## src/rtl/merge_nx1_rr.sv

```systemverilog
// -----------------------------------------------------------------------------
// merge_nx1_rr
//   Parametrised N-to-1 merge stage. Each of N_CH write channels feeds its own
//   FIFO; a round-robin arbiter drains the FIFOs into a single show-ahead
//   output register that the consumer pops with `ren`.
//
// Optional feature macro: MERGE_FREEZE_EN
//   defined     : freeze[i] = 1 when FIFO i holds >= DEPTH-1 words
//   not defined : freeze is tied to 0
//
// Ports
//   clk_i   in   1              single clock, rising edge
//   reset   in   1              synchronous, active-high reset
//   wen     in   N_CH           per-channel write strobe
//   i_data  in   N_CH*DATA_W    channel i at [i*DATA_W +: DATA_W]
//   ren     in   1              consumer pop, effective only while valid=1
//   valid   out  1              output register holds a word
//   o_data  out  DATA_W         output word
//   o_chan  out  CH_W           source channel of o_data
//   ovf     out  N_CH           sticky per-channel overflow (dropped write)
//   freeze  out  N_CH           per-channel stall request
// -----------------------------------------------------------------------------

// Per-channel FIFO. Head word is visible combinationally (show-ahead).
module merge_nx1_rr_fifo #(
    parameter int DATA_W = 8,
    parameter int DEPTH  = 4
) (
    input  logic              clk_i,
    input  logic              reset,
    input  logic              push_i,
    input  logic              pop_i,
    input  logic [DATA_W-1:0] wdata_i,
    output logic [DATA_W-1:0] rdata_o,
    output logic              empty_o,
    output logic              full_o,
    output logic              freeze_o
);
    localparam int AW = $clog2(DEPTH);

    // Pointers carry an extra wrap bit so full and empty are distinguishable.
    logic [AW:0]                   wr_q, rd_q;
    logic [DEPTH-1:0][DATA_W-1:0]  mem_q;

    always_ff @(posedge clk_i) begin
        if (reset) begin
            wr_q <= '0;
            rd_q <= '0;
        end else begin
            if (push_i) wr_q <= wr_q + 1'b1;
            if (pop_i)  rd_q <= rd_q + 1'b1;
        end
    end

    // On a full FIFO with simultaneous push and pop the write lands in the
    // slot being read out this same edge, which is safe: the head is sampled
    // before the write takes effect.
    always_ff @(posedge clk_i) begin
        if (push_i) mem_q[wr_q[AW-1:0]] <= wdata_i;
    end

    assign rdata_o = mem_q[rd_q[AW-1:0]];
    assign empty_o = (wr_q == rd_q);
    assign full_o  = (wr_q[AW] != rd_q[AW]) && (wr_q[AW-1:0] == rd_q[AW-1:0]);

`ifdef MERGE_FREEZE_EN
    logic [AW:0] occ;
    assign occ      = wr_q - rd_q;
    assign freeze_o = (occ >= (AW+1)'(DEPTH-1));
`else
    assign freeze_o = 1'b0;
`endif
endmodule

module merge_nx1_rr #(
    parameter  int N_CH   = 9,
    parameter  int DATA_W = 8,
    parameter  int DEPTH  = 4,
    localparam int CH_W   = $clog2(N_CH)
) (
    input  logic                   clk_i,
    input  logic                   reset,
    input  logic [N_CH-1:0]        wen,
    input  logic [N_CH*DATA_W-1:0] i_data,
    input  logic                   ren,
    output logic                   valid,
    output logic [DATA_W-1:0]      o_data,
    output logic [CH_W-1:0]        o_chan,
    output logic [N_CH-1:0]        ovf,
    output logic [N_CH-1:0]        freeze
);
    logic [N_CH-1:0][DATA_W-1:0] head;
    logic [N_CH-1:0]             empty, full, push, pop;

    logic                        valid_q, valid_d;
    logic [DATA_W-1:0]           data_q, data_d;
    logic [CH_W-1:0]             chan_q, chan_d;
    logic [CH_W-1:0]             last_q, last_d;
    logic [N_CH-1:0]             ovf_q, ovf_d;

    logic                        load;
    logic                        gnt_vld;
    logic [CH_W-1:0]             gnt;
    int                          idx;

    for (genvar i = 0; i < N_CH; i++) begin : gen_ch
        merge_nx1_rr_fifo #(.DATA_W(DATA_W), .DEPTH(DEPTH)) u_fifo (
            .clk_i    (clk_i),
            .reset    (reset),
            .push_i   (push[i]),
            .pop_i    (pop[i]),
            .wdata_i  (i_data[i*DATA_W +: DATA_W]),
            .rdata_o  (head[i]),
            .empty_o  (empty[i]),
            .full_o   (full[i]),
            .freeze_o (freeze[i])
        );
    end

    assign load = !valid_q || ren;

    // Round-robin search starting just after the last granted channel.
    // Uses occupancy before this edge's writes, so there is no bypass.
    always_comb begin
        gnt_vld = 1'b0;
        gnt     = '0;
        idx     = 0;
        for (int k = 1; k <= N_CH; k++) begin
            idx = int'(last_q) + k;
            if (idx >= N_CH) idx = idx - N_CH;
            if (!gnt_vld && !empty[idx]) begin
                gnt_vld = 1'b1;
                gnt     = CH_W'(idx);
            end
        end
    end

    // A full FIFO still accepts a write when the arbiter pops it this edge.
    always_comb begin
        pop = '0;
        if (load && gnt_vld) pop[gnt] = 1'b1;
        push  = wen & (~full | pop);
        ovf_d = ovf_q | (wen & full & ~pop);
    end

    always_comb begin
        valid_d = valid_q;
        data_d  = data_q;
        chan_d  = chan_q;
        last_d  = last_q;
        if (load) begin
            valid_d = gnt_vld;
            if (gnt_vld) begin
                data_d = head[gnt];
                chan_d = gnt;
                last_d = gnt;
            end
        end
    end

    always_ff @(posedge clk_i) begin
        if (reset) begin
            valid_q <= 1'b0;
            data_q  <= '0;
            chan_q  <= '0;
            last_q  <= CH_W'(N_CH-1);
            ovf_q   <= '0;
        end else begin
            valid_q <= valid_d;
            data_q  <= data_d;
            chan_q  <= chan_d;
            last_q  <= last_d;
            ovf_q   <= ovf_d;
        end
    end

    assign valid  = valid_q;
    assign o_data = data_q;
    assign o_chan = chan_q;
    assign ovf    = ovf_q;
endmodule

```

## config.mk

```make
export PLATFORM = asap7
export DESIGN_NAME = merge_nx1_rr
export DESIGN_NICKNAME = d
export VERILOG_FILES = /design/src/rtl/merge_nx1_rr.sv
export SDC_FILE = /design/constraint.sdc
export NUM_CORES = 1
export LEC_CHECK = 0
export BUFFER_PORTS_ARGS = -buffer_cell BUFx2_ASAP7_75t_R
export CELL_PAD_IN_SITES_DETAIL_PLACEMENT = 1
export CELL_PAD_IN_SITES_GLOBAL_PLACEMENT = 1
export CORE_MARGIN = 1.5
export CORE_UTILIZATION = 30
export CORNER = BC
export CTS_BUF_LIST = BUFx2_ASAP7_75t_R
export CTS_CLUSTER_DIAMETER = 50
export DETAILED_ROUTE_END_ITERATION = 8
export PLACE_DENSITY_LB_ADDON = 0.1
export SLEW_MARGIN = 15
export SYNTH_ARGS = -nofsm -noshare
export SYNTH_HDL_FRONTEND = slang
export SYNTH_SLANG_ARGS = --single-unit
```

## constraint.sdc

```tcl
# times in ps, capacitances in fF
create_clock -name clk_i -period 429 [get_ports clk_i]
set_clock_uncertainty 15 [all_clocks]
set_input_delay 21.45 -clock clk_i [delete_from_list [all_inputs] [get_ports clk_i]]
set_output_delay 21.45 -clock clk_i [all_outputs]
set_load 10 [all_outputs]
```

## After elaboration in Yosys (flattened, before gate mapping)

Index checks and enable logic that the tools add are counted.

- Logic and storage cells: 326
- Register bits: 368
- Output and inout port bits: 31

- Multiplexer cells: 104
- Eq/ne operators: 27
- Add/subtract/negate cells: 36
- Bitwise logic cells: 7
- Reductions and logical operators: 46
- Magnitude comparators: 47

Operators with widths:

| kind | number |
|---|---|
| $bwmux W32 | 9 |
| $lt A32 B6 Y1 const B | 9 |
| $mux W32 | 9 |
| $mux W8 | 19 |
| $bmux W8 S2 | 9 |
| $demux W8 S2 | 9 |
| $add A3 B1 Y3 const B | 18 |
| $lt A2 B3 Y1 const B | 18 |
| $sub A5 B4 Y6 const B | 9 |
| $ge A5 B4 Y1 const B | 9 |
| $bmux W1 S4 | 9 |
| $mux W4 | 9 |
| $bmux W8 S4 | 1 |
| $logic_and A1 B1 Y1 | 28 |
| $mux W1 | 28 |
| $and A9 B9 Y9 | 3 |
| $eq A3 B3 Y1 | 9 |
| $add A4 B3 Y5 const B | 4 |
| $eq A2 B2 Y1 | 9 |
| $ge A2 B1 Y1 const B | 9 |
| $not A9 Y9 | 2 |
| $or A9 B9 Y9 | 2 |
| $logic_not A1 Y1 | 16 |
| $add A4 B2 Y5 const B | 2 |
| other kinds (9) | 18 |

## Logic depth before layout (Yosys ltp)

Gate-level depths: netlist of the first run.

- Depth after elaboration: 38
- Mapped depth: 20
- Mapped depth without buffers: 13

## Modules after synthesis

Synthesis of the first run repeated with hierarchy kept, for this count alone.

- Cells, all modules: 2563
- Area total of the unflattened synthesis: 308.032 sq um

By module, submodules not included:

| module | area each (sq um) | instances | cells each |
|---|---|---|---|
| merge_nx1_rr_fifo | 26.915 | 9 | 217 |
| merge_nx1_rr | 65.800 | 1 | 610 |

## Worst setup path before layout of the first run

OpenSTA, ideal clock, no wires.

- Kind: register to register
- Start point: reg gen_ch[6].u_fifo.rd_q[1]
- End point: reg gen_ch[7].u_fifo.wr_q[2]
- Period minus slack after synthesis: 453.1 ps
- Arrival time: 423.1 ps
- Stages on the path, launching flop included: 19
- Slack: -24.1 ps
- Required time: 399.0 ps
- Path buffers: 5
- Path through: DFFHQNx1 BUFx6f XOR2x1 OR3x1 BUFx6f OR5x1 OA21x2 AO33x2 OR4x1 OA21x2 AO221x1 AND3x2 BUFx6f OR5x1 BUFx6f AO21x1 BUFx6f XOR2x2 AND2x2

- Longest elaborated chain between the ends: 35
- Elaborated cells on any way between the ends: 78
- Classes of those cells: order compare: 2; eq/ne: 1; mux: 48; bitwise: 2; reduce/logical: 25

RTL lines:

| item | line | source |
|---|---|---|
| start: declaration | 42 | `logic [AW:0] wr_q, rd_q;` |
| start signal: assignment | 51 | `if (pop_i) rd_q <= rd_q + 1'b1;` |
| $eq A3 B3 Y1 * | 63 | `assign empty_o = (wr_q == rd_q);` |
| $bmux W1 S4 | 131 | `if (!gnt_vld && !empty[idx]) begin` |
| $mux W1 (not written as such) (2 in a row) | 131 |  |
| $logic_not A1 Y1 | 131 |  |
| $logic_and A1 B1 Y1 | 131 |  |
| $mux W1 | 131 |  |
| $logic_not A1 Y1 | 131 |  |
| $logic_and A1 B1 Y1 | 131 |  |
| [18 not listed] | n/a |  |
| $mux W4 | 131 |  |
| $lt A4 B5 Y1 (not written as such) or $ge A4 B1 Y1 (tied branches) | 141 | `if (load && gnt_vld) pop[gnt] = 1'b1;` |
| $logic_and A1 B1 Y1 (not written as such) | 141 |  |
| $mux W1 (not written as such) | 141 |  |
| $demux W1 S4 | 141 |  |
| $mux W9 * | 141 |  |
| $or A9 B9 Y9 * | 142 | `push = wen & (~full \| pop);` |
| $and A9 B9 Y9 * | 142 |  |
| end signal: assignment | 50 | `if (push_i) wr_q <= wr_q + 1'b1;` |
| end: declaration | 42 |  |

Every way passes the cells marked *; elsewhere a longest branch is shown, timed or not. The select of a mux whose other input is x is not followed.
A chain may end at the register's enable or synchronous reset.

==> results.cfg, run 1 <==
[cells_and_area]
diodes = 0
fillers = 6488
fin_nets = 3521
multi_input_area_um2 = 176
final-seq-area_um2 = 106
syn_to_final_growth_pct = 29.8
drive_above_1_share = 0.488

[outcome]
status = complete, but fails checks
violations = setup timing

[drt]
m2Wirelength_mm = 4.32
drtIter0Drc = 484
drc = 0
wl_m3_mm = 4.96
dr.pass1.iters = 4
vias = 27300
routed_wl_mm = 10.3
viasPerCell = 7.25
ant_nets = 0
wl_m4_um = 667
avgRoutedWirePerCell_um = 2.73

[sta]
fin_ws_ps = -40.9
finalHoldViolations = 0
finalMaxSlewViolations = 0
finalCritPeriodShare = 1.10
setup_viol = 358
period_needed_ps = 470
fin_tns_setup_ps = -10622
max-slew-margin-rel = 0.642
fmax_ghz = 2.13
worstMarginPinSlew_ps = 115
rsz0062_at_grt = yes

[die]
ios = 115
die-area_um2 = 1220
die_height_um = 34.9
die_w_um = 34.9
coreArea_um2 = 1010
fp-row-count = 117
start_util = 0.304

[placed_design]
dpl.hpwl_mm = 7.02
gp_congestion = 0.602
post-place-ws_ps = -40.2
port_buffers = 105

[cts]
path_clk_slew_ps = 17
h-tree-depth = 3
clock_sinks = 365
cts_buffers = 72
clk_latency_ps = 85
cts_tree = done
clock-root-buffer = BUFx2
clk_path_buf_depth = 3

[synthesis]
synth.largest_area_cell = DFFHQNx1
ys_top_cells_by_area = DFFHQNx1 35%, AO21x1 8.5%, NAND2x1 6.9%
ys_warn_count = 1
synth_cells = 2507
ys_async_sr_fraction = 0
yosysSeqAreaShare = 0.348
synthTopCellsByCount = 365 x DFFHQNx1, 298 x AO21x1, 290 x INVx1, 240 x NAND2x1, 194 x AND3x1
syn_avg_cell_area_um2 = 0.122
synth_top_cell_area_share = 0.348
synth.most_common_cell = DFFHQNx1
syn_area_um2 = 306
ys_seq_elements = 365
synth.distinct_cells = 49
synth-main-ff-cell = DFFHQNx1

[job]
drv_cap = 0

[setup_path]
crit_type = reg2reg
cp-startpoint = o_chan[2]$_SDFFE_PP0P_
path_max_fanout = 7
cp-end-kind = register
crit_arrival_ps = 533
cp-start-kind = register
r2r-start = o_chan[2]$_SDFFE_PP0P_
worst_ep_required_time_ps = 492

[grt]
grt_pass1_vias = 26000
overflow = 0
grt_start_max_net_pins = 35
grtUsageTotal = 0.0975
grt_pass1_wl_mm = 15.0

[worst_hold_path]
hold_path.class = in2reg
hold_start = i_data[38]

[power]
power.total_mw = 8.13
power_density_nw_per_um2 = 20500
ir_drop_mv = 6.47
leakage_nw = 270
-- repair_timing --
item / 4_1_cts / 5_1_grt
setup buffers: 33 / 23
resized for setup: 69 / 35
gates cloned: 12 / 8
pin swaps: 57 / 82
setup endpoints to repair: 359 / 359
hold buffers: 500 / 17
hold endpoints to repair: 335 / 38
-- power breakdown --
part	internal, mW	switching [mW]
Clock	0.301	0.505
Combinational	2.68	2.47
Sequential	1.95	0.233
Total	4.93	3.20
-- critical path, stage by stage (launching register included) --
cell and delay (ps):
DFFHQNx1 48, BUFx6f 20, BUFx6f 16, AND3x2 25
NAND2x1 9, BUFx3 15, AOI21x1 13, BUFx3 19
NAND2x1 7, OA33x2 32, AO221x1 25, OA211x2 22
OA211x2 34, AND3x4 25, BUFx4f 16, AO21x2 21
OAI21x1 11, BUFx6f 16, BUFx3 15, NAND3x1 10
BUFx6f 19, AO21x2 17
-- sequential cells by signal, indices dropped and copies added (netlist names) --
name                 count
gen_ch.u_fifo.wr_q      27
gen_ch.u_fifo.rd_q      27
gen_ch.u_fifo.mem_q    288
ovf                      9
o_data                   8
valid                    1
o_chan                   4
last_q                   1
-- path summary, 6_finish.rpt --
check	end	slack (ps)	cells past startpoint
max	gen_ch[6].u_fifo.mem_q[6]$_DFFE_PP_	-41	21
min	gen_ch[4].u_fifo.mem_q[22]$_DFFE_PP_	12	8
max reg2reg	gen_ch[6].u_fifo.mem_q[6]$_DFFE_PP_	-41	21
min reg2reg	gen_ch[8].u_fifo.mem_q[26]$_DFFE_PP_	21	1
-- routing by layer --
metal	GRT usage	share of wire	up-vias
M3	0.198	0.48	1169
M1	-	-	10600
M4	0.0243	0.065	256
M7	0.000136	0.000097	-
M2	0.228	0.42	15300
M5	0.0225	0.031	4
M6	0.000897	0.00088	2
-- cell type report --
class / count / share of cell area
Inverter: 291 / 0.0322
Clock inverter: 12 / 0.00198
Clock buffer: 96 / 0.0176
Tie cell: 9 / 0.000991
Sequential cell: 365 / 0.268
Multi-Input combinational cell: 1677 / 0.443
Timing Repair Buffer: 1021 / 0.215
Tap cell: 293 / 0.0215
-- placed cells by master, fill, tap and decap left out, types with 28 or more instances in the layout --
cell	synthesis	final
BUFx2	124	721
DFFHQNx1	365	362
BUFx3	36	315
AO21x1	298	292
INVx1	290	288
NAND2x1	240	228
AND3x1	194	187
OA211x2	153	153
OA21x2	131	132
AND4x1	84	84
OR3x1	88	83
AND2x2	81	75
BUFx6f	15	71
NOR2x1	73	70
AOI21x1	36	36
XOR2x2	33	33
OR4x1	35	32
OAI21x1	28	28
-- stage by stage --
stage	util	area, um^2	std cells	hold WS [ps]
final	0.394	397	3764	11.7
after global routing	0.394	397	3764	-0.159
after CTS	0.388	391	3717	0.0107
after detailed placement	0.337	340	3064	21.5
after global placement	0.337	340	3064	21.2
after floorplan	-	308	2515	10.0
-- cell families after synthesis --
group           share of synthesized area
buf+inv                            0.0911
flops                               0.348
other cells                      0.000143
compound gates                      0.268
xor+xnor                           0.0294
fa+ha+maj                        0.000429
simple gates                        0.263
No activity file was read; power rests on OpenSTA's default activity.
==> inputs of run 2 (changes only) <==
clock period = 470 ps   (was 429 ps; I/O delays follow)
==> results.cfg, run 2 (same netlist as run 1, synthesis figures left out) <==
[cts]
h-tree-depth = 3
cts_tree = done
clock-root-buffer = BUFx2
clk_path_buf_depth = 3
path_clk_slew_ps = 20
clock_sinks = 365
clk_latency_ps = 87
cts_buffers = 73

[cells_and_area]
drive_above_1_share = 0.471
diodes = 0
syn_to_final_growth_pct = 26.8
finalNonFillerCells = 3665
layout_commonest_cell = BUFx2
final_cell_mix = 736 x BUFx2, 362 x DFFHQNx1, 295 x AO21x1
fillers = 6391
largest_reg_flops = 288
fin_nets = 3411

[drt]
wl_m4_um = 668
avgRoutedWirePerCell_um = 2.76
viasPerCell = 7.39
ant_nets = 0
vias = 27100
wl_m3_mm = 4.90
routed_wl_mm = 10.1
dr.pass1.iters = 4
m2Wirelength_mm = 4.26
drc = 0
top_layer = M5
drtIter0Drc = 518

[setup_path]
crit_arrival_ps = 530
r2r_cells = 18
crit_type = reg2reg
r2r-start = o_chan[2]$_SDFFE_PP0P_
cp-startpoint = o_chan[2]$_SDFFE_PP0P_
cp-end-kind = register
cp-start-kind = register
worst_ep_required_time_ps = 528
path_max_fanout = 10

[grt]
grt_pass1_wl_mm = 14.6
grt_pass1_vias = 25200
grt_start_max_net_pins = 35
grtUsageTotal = 0.0948
overflow = 0

[worst_hold_path]
hold_start = i_data[37]
hold_depth = 8
hold_path.class = in2reg

[power]
leakage_nw = 259
power_density_nw_per_um2 = 18700
clkPwrFrac = 0.107
pwr-share-seq = 0.276
ir_drop_mv = 6.83
swShare = 0.401
switchingPower_mw = 2.91
p_int_mw = 4.34
p_comb_frac = 0.617

[sta]
finalHoldViolations = 0
rsz0062_at_grt = yes
max-slew-margin-rel = 0.637
setup_viol = 10
period_needed_ps = 471
fin_ws_ps = -1.29
fmax_ghz = 2.12
worstMarginPinSlew_ps = 116
finalCritPeriodShare = 1.00
finalMaxSlewViolations = 0

[placed_design]
gp_congestion = 0.591
post-place-ws_ps = -5.98
placed_cells = 2973
dpl.hpwl_mm = 6.90
port_buffers = 105

[outcome]
violations = setup timing
status = complete, but fails checks

[job]
drv_cap = 0

[die]
die-area_um2 = 1220
start_util = 0.304
ios = 115
die_w_um = 34.9
coreArea_um2 = 1010
die_height_um = 34.9
fp-row-count = 117
run 2: worst max-delay path, cell delays in order (launching register included):
cell      delay, ps
DFFHQNx2         51
BUFx2            26
NOR2x2           14
BUFx6f           19
OR4x1            24
AO32x1           22
AO21x1           19
AO221x1          28
AO211x2          25
BUFx3            17
OR3x1            20
AND4x1           14
AO21x2           27
OR5x1            43
BUFx6f           19
AO211x2          21
BUFx6f           18
NAND2x1           9
OA21x2           16
run 2: what timing repair did:
| item | 4_1_cts | 5_1_grt |
|---|---|---|
| hold buffers | 505 | 17 |
| setup endpoints to repair | 122 | 293 |
| setup buffers | 9 | 28 |
| pin swaps | 3 | 43 |
| resized for setup | 5 | 85 |
| gates cloned | 1 | 14 |
| hold endpoints to repair | 341 | 28 |
run 2: path summary, 6_finish.rpt:
kind | endpoint | slack [ps]
setup / recovery | gen_ch[5].u_fifo.mem_q[13]$_DFFE_PP_ | -1
hold / removal | gen_ch[4].u_fifo.mem_q[5]$_DFFE_PP_ | 11
setup reg to reg | gen_ch[5].u_fifo.mem_q[13]$_DFFE_PP_ | -1
hold reg to reg | gen_ch[8].u_fifo.mem_q[26]$_DFFE_PP_ | 22
run 2: power by group through the flow:
stage          clock (mW)  combinational (mW)  sequential (mW)
6_report            0.775                4.47             2.00
5_1_grt             0.841                4.64             2.01
4_1_cts             0.793                4.31             1.99
3_3_place_gp            0                4.18             2.03
3_5_place_dp            0                4.19             2.03
2_1_floorplan           0                2.99             2.02
run 2: final cells by class:
class / count / area, um^2 / share of cell area
repair buffers: 916 / 76.3 / 0.197
multi-input cells: 1671 / 175 / 0.451
tie cells: 9 / 0.394 / 0.00101
inverters: 291 / 12.8 / 0.0329
clock inverters: 17 / 1.05 / 0.00271
well taps: 293 / 8.54 / 0.0220
flip-flops and latches: 365 / 106 / 0.274
clock buffers: 103 / 7.51 / 0.0194
run 2: layer usage:
metal / up-vias / track usage
M7: - / 0
M6: 0 / 0
M5: 0 / 0.0191
M4: 217 / 0.0216
M3: 1224 / 0.193
M2: 15300 / 0.226
M1: 10300 / -
run 2: metrics by stage:
| step | hold WS, ps | area [um^2] | setup TNS [ps] | power, mW | util |
|---|---|---|---|---|---|
| floorplan | 12.1 | 306 | 0 | 5.00 | - |
| global placement | 21.2 | 332 | -5.79 | 6.21 | 0.329 |
| detailed placement | 21.3 | 332 | -218 | 6.22 | 0.329 |
| CTS | 0.0854 | 378 | 0 | 7.10 | 0.375 |
| global route | 0.0900 | 388 | -986 | 7.50 | 0.385 |
| finish | 11.2 | 388 | -8.09 | 7.24 | 0.385 |
==> inputs of run 3 (changes only) <==
SETUP_SLACK_MARGIN = 15.0   (was default)
==> results.cfg, run 3 (same netlist as run 1, synthesis figures left out) <==
[setup_path]
worst_ep_required_time_ps = 530
r2r_cells = 17
cp-end-kind = register
crit_top_cell = OA21x2
crit_chain = BUFx3 > BUFx4f > OA21x2 > OR5x1 > OA21x2 > AO33x2 > BUFx3 > OR4x1 > AO211x2 > AND4x1 > AO21x2 > OR5x1 > BUFx6f > AO211x2 > BUFx6f > NAND2x1 > OA21x2
cp-start-kind = register
r2r-start = o_chan[0]$_SDFFE_PP0P_
crit_arrival_ps = 531
crit_path_max_incr_delay_ps = 53
slowest_stage = DFFHQNx2
cp-startpoint = o_chan[0]$_SDFFE_PP0P_
path_max_fanout = 11
crit_type = reg2reg

[job]
drv_cap = 0

[die]
die_height_um = 34.9
coreArea_um2 = 1010
start_util = 0.304
die-area_um2 = 1220
die_w_um = 34.9
fp-row-count = 117
ios = 115

[cells_and_area]
design_area_um2 = 388
fin_nets = 3418
drive_above_1_share = 0.473
finalNonFillerCells = 3672
final-seq-area_um2 = 106
diodes = 0
layout_commonest_cell = BUFx2
final_cell_mix = 730 x BUFx2, 363 x DFFHQNx1, 293 x AO21x1
multi_input_area_um2 = 175
fillers = 6405
largest_reg_flops = 288
post-route-util = 0.385
syn_to_final_growth_pct = 26.9

[sta]
fin_ws_ps = -1.80
finalHoldViolations = 0
fmax_ghz = 2.12
hold_slack_ps = 11.4
max-slew-margin-rel = 0.633
fin_tns_setup_ps = -4.26
worstMarginPinSlew_ps = 118
finalCritPeriodShare = 1.00
finalMaxSlewViolations = 0
rsz0062_at_grt = yes
setup_viol = 6
period_needed_ps = 472

[drt]
wl_m4_um = 637
ant_nets = 0
routed_wl_mm = 10.1
drc = 0
wl_m3_mm = 4.95
vias = 27000
m2Wirelength_mm = 4.31
dr.pass1.iters = 4
drtIter0Drc = 513
avgRoutedWirePerCell_um = 2.76
viasPerCell = 7.34

[worst_hold_path]
hold_depth = 8
hold_path.class = in2reg
hold_start = i_data[37]

[cts]
clock_sinks = 365
clk_latency_ps = 86
cts_buffers = 73
path_clk_slew_ps = 20
clock-root-buffer = BUFx2
h-tree-depth = 3
clk_path_buf_depth = 3
cts_tree = done

[placed_design]
dpl.hpwl_mm = 6.90
placed_cells = 2973
gp_congestion = 0.591
post-place-ws_ps = -5.98
port_buffers = 105
place_area_um2 = 332

[grt]
grtUsageTotal = 0.0962
grt_pass1_wl_mm = 14.8
overflow = 0
grt_pass1_vias = 25300
grt_start_max_net_pins = 35

[outcome]
status = complete, but fails checks
violations = setup timing

[power]
power.total_mw = 7.30
ir_drop_mv = 7.52
leakage_nw = 260
power_density_nw_per_um2 = 18800
[run 3: critical path, delay by kind of cell (launching register included)]
family | cells | cell delay [ps]
simple gates | 5 | 130
compound gates | 7 | 150
buf+inv | 5 | 99
flops | 1 | 53
[run 3: cell type report]
class,count,share of cell area
Clock inverter,17,0.00270
Sequential cell,365,0.274
Timing Repair Buffer,921,0.197
Tap cell,293,0.0220
Multi-Input combinational cell,1673,0.451
Inverter,291,0.0329
Clock buffer,103,0.0193
Tie cell,9,0.00101
[run 3: repair_timing]
action,in CTS,in global routing
cloned,10,12
setup buffers,24,18
pin swaps,19,30
endpoints found under the setup margin,327,344
hold buffers,497,18
hold endpoints to repair,341,29
gates resized for setup,41,58
[run 3: path summary, 6_finish.rpt]
check | slack, ps | endpoint
setup / recovery | -2 | gen_ch[5].u_fifo.mem_q[21]$_DFFE_PP_
hold / removal | 11 | gen_ch[4].u_fifo.mem_q[21]$_DFFE_PP_
setup reg to reg | -2 | gen_ch[5].u_fifo.mem_q[21]$_DFFE_PP_
hold reg to reg | 22 | gen_ch[8].u_fifo.mem_q[26]$_DFFE_PP_
[run 3: per-layer routing]
layer  track usage  vias up  part of all wire
M1               -    10400                 -
M6               0        0                 0
M5          0.0189        0             0.025
M4          0.0213      216             0.063
M2           0.230    15200              0.42
M3           0.196     1130              0.49
M7               0        -                 0
[run 3: power by group]
part	internal, mW	switching (mW)	leakage (nW)
clock	0.296	0.478	5.10
combinational	2.30	2.22	199
sequential	1.78	0.220	56.6
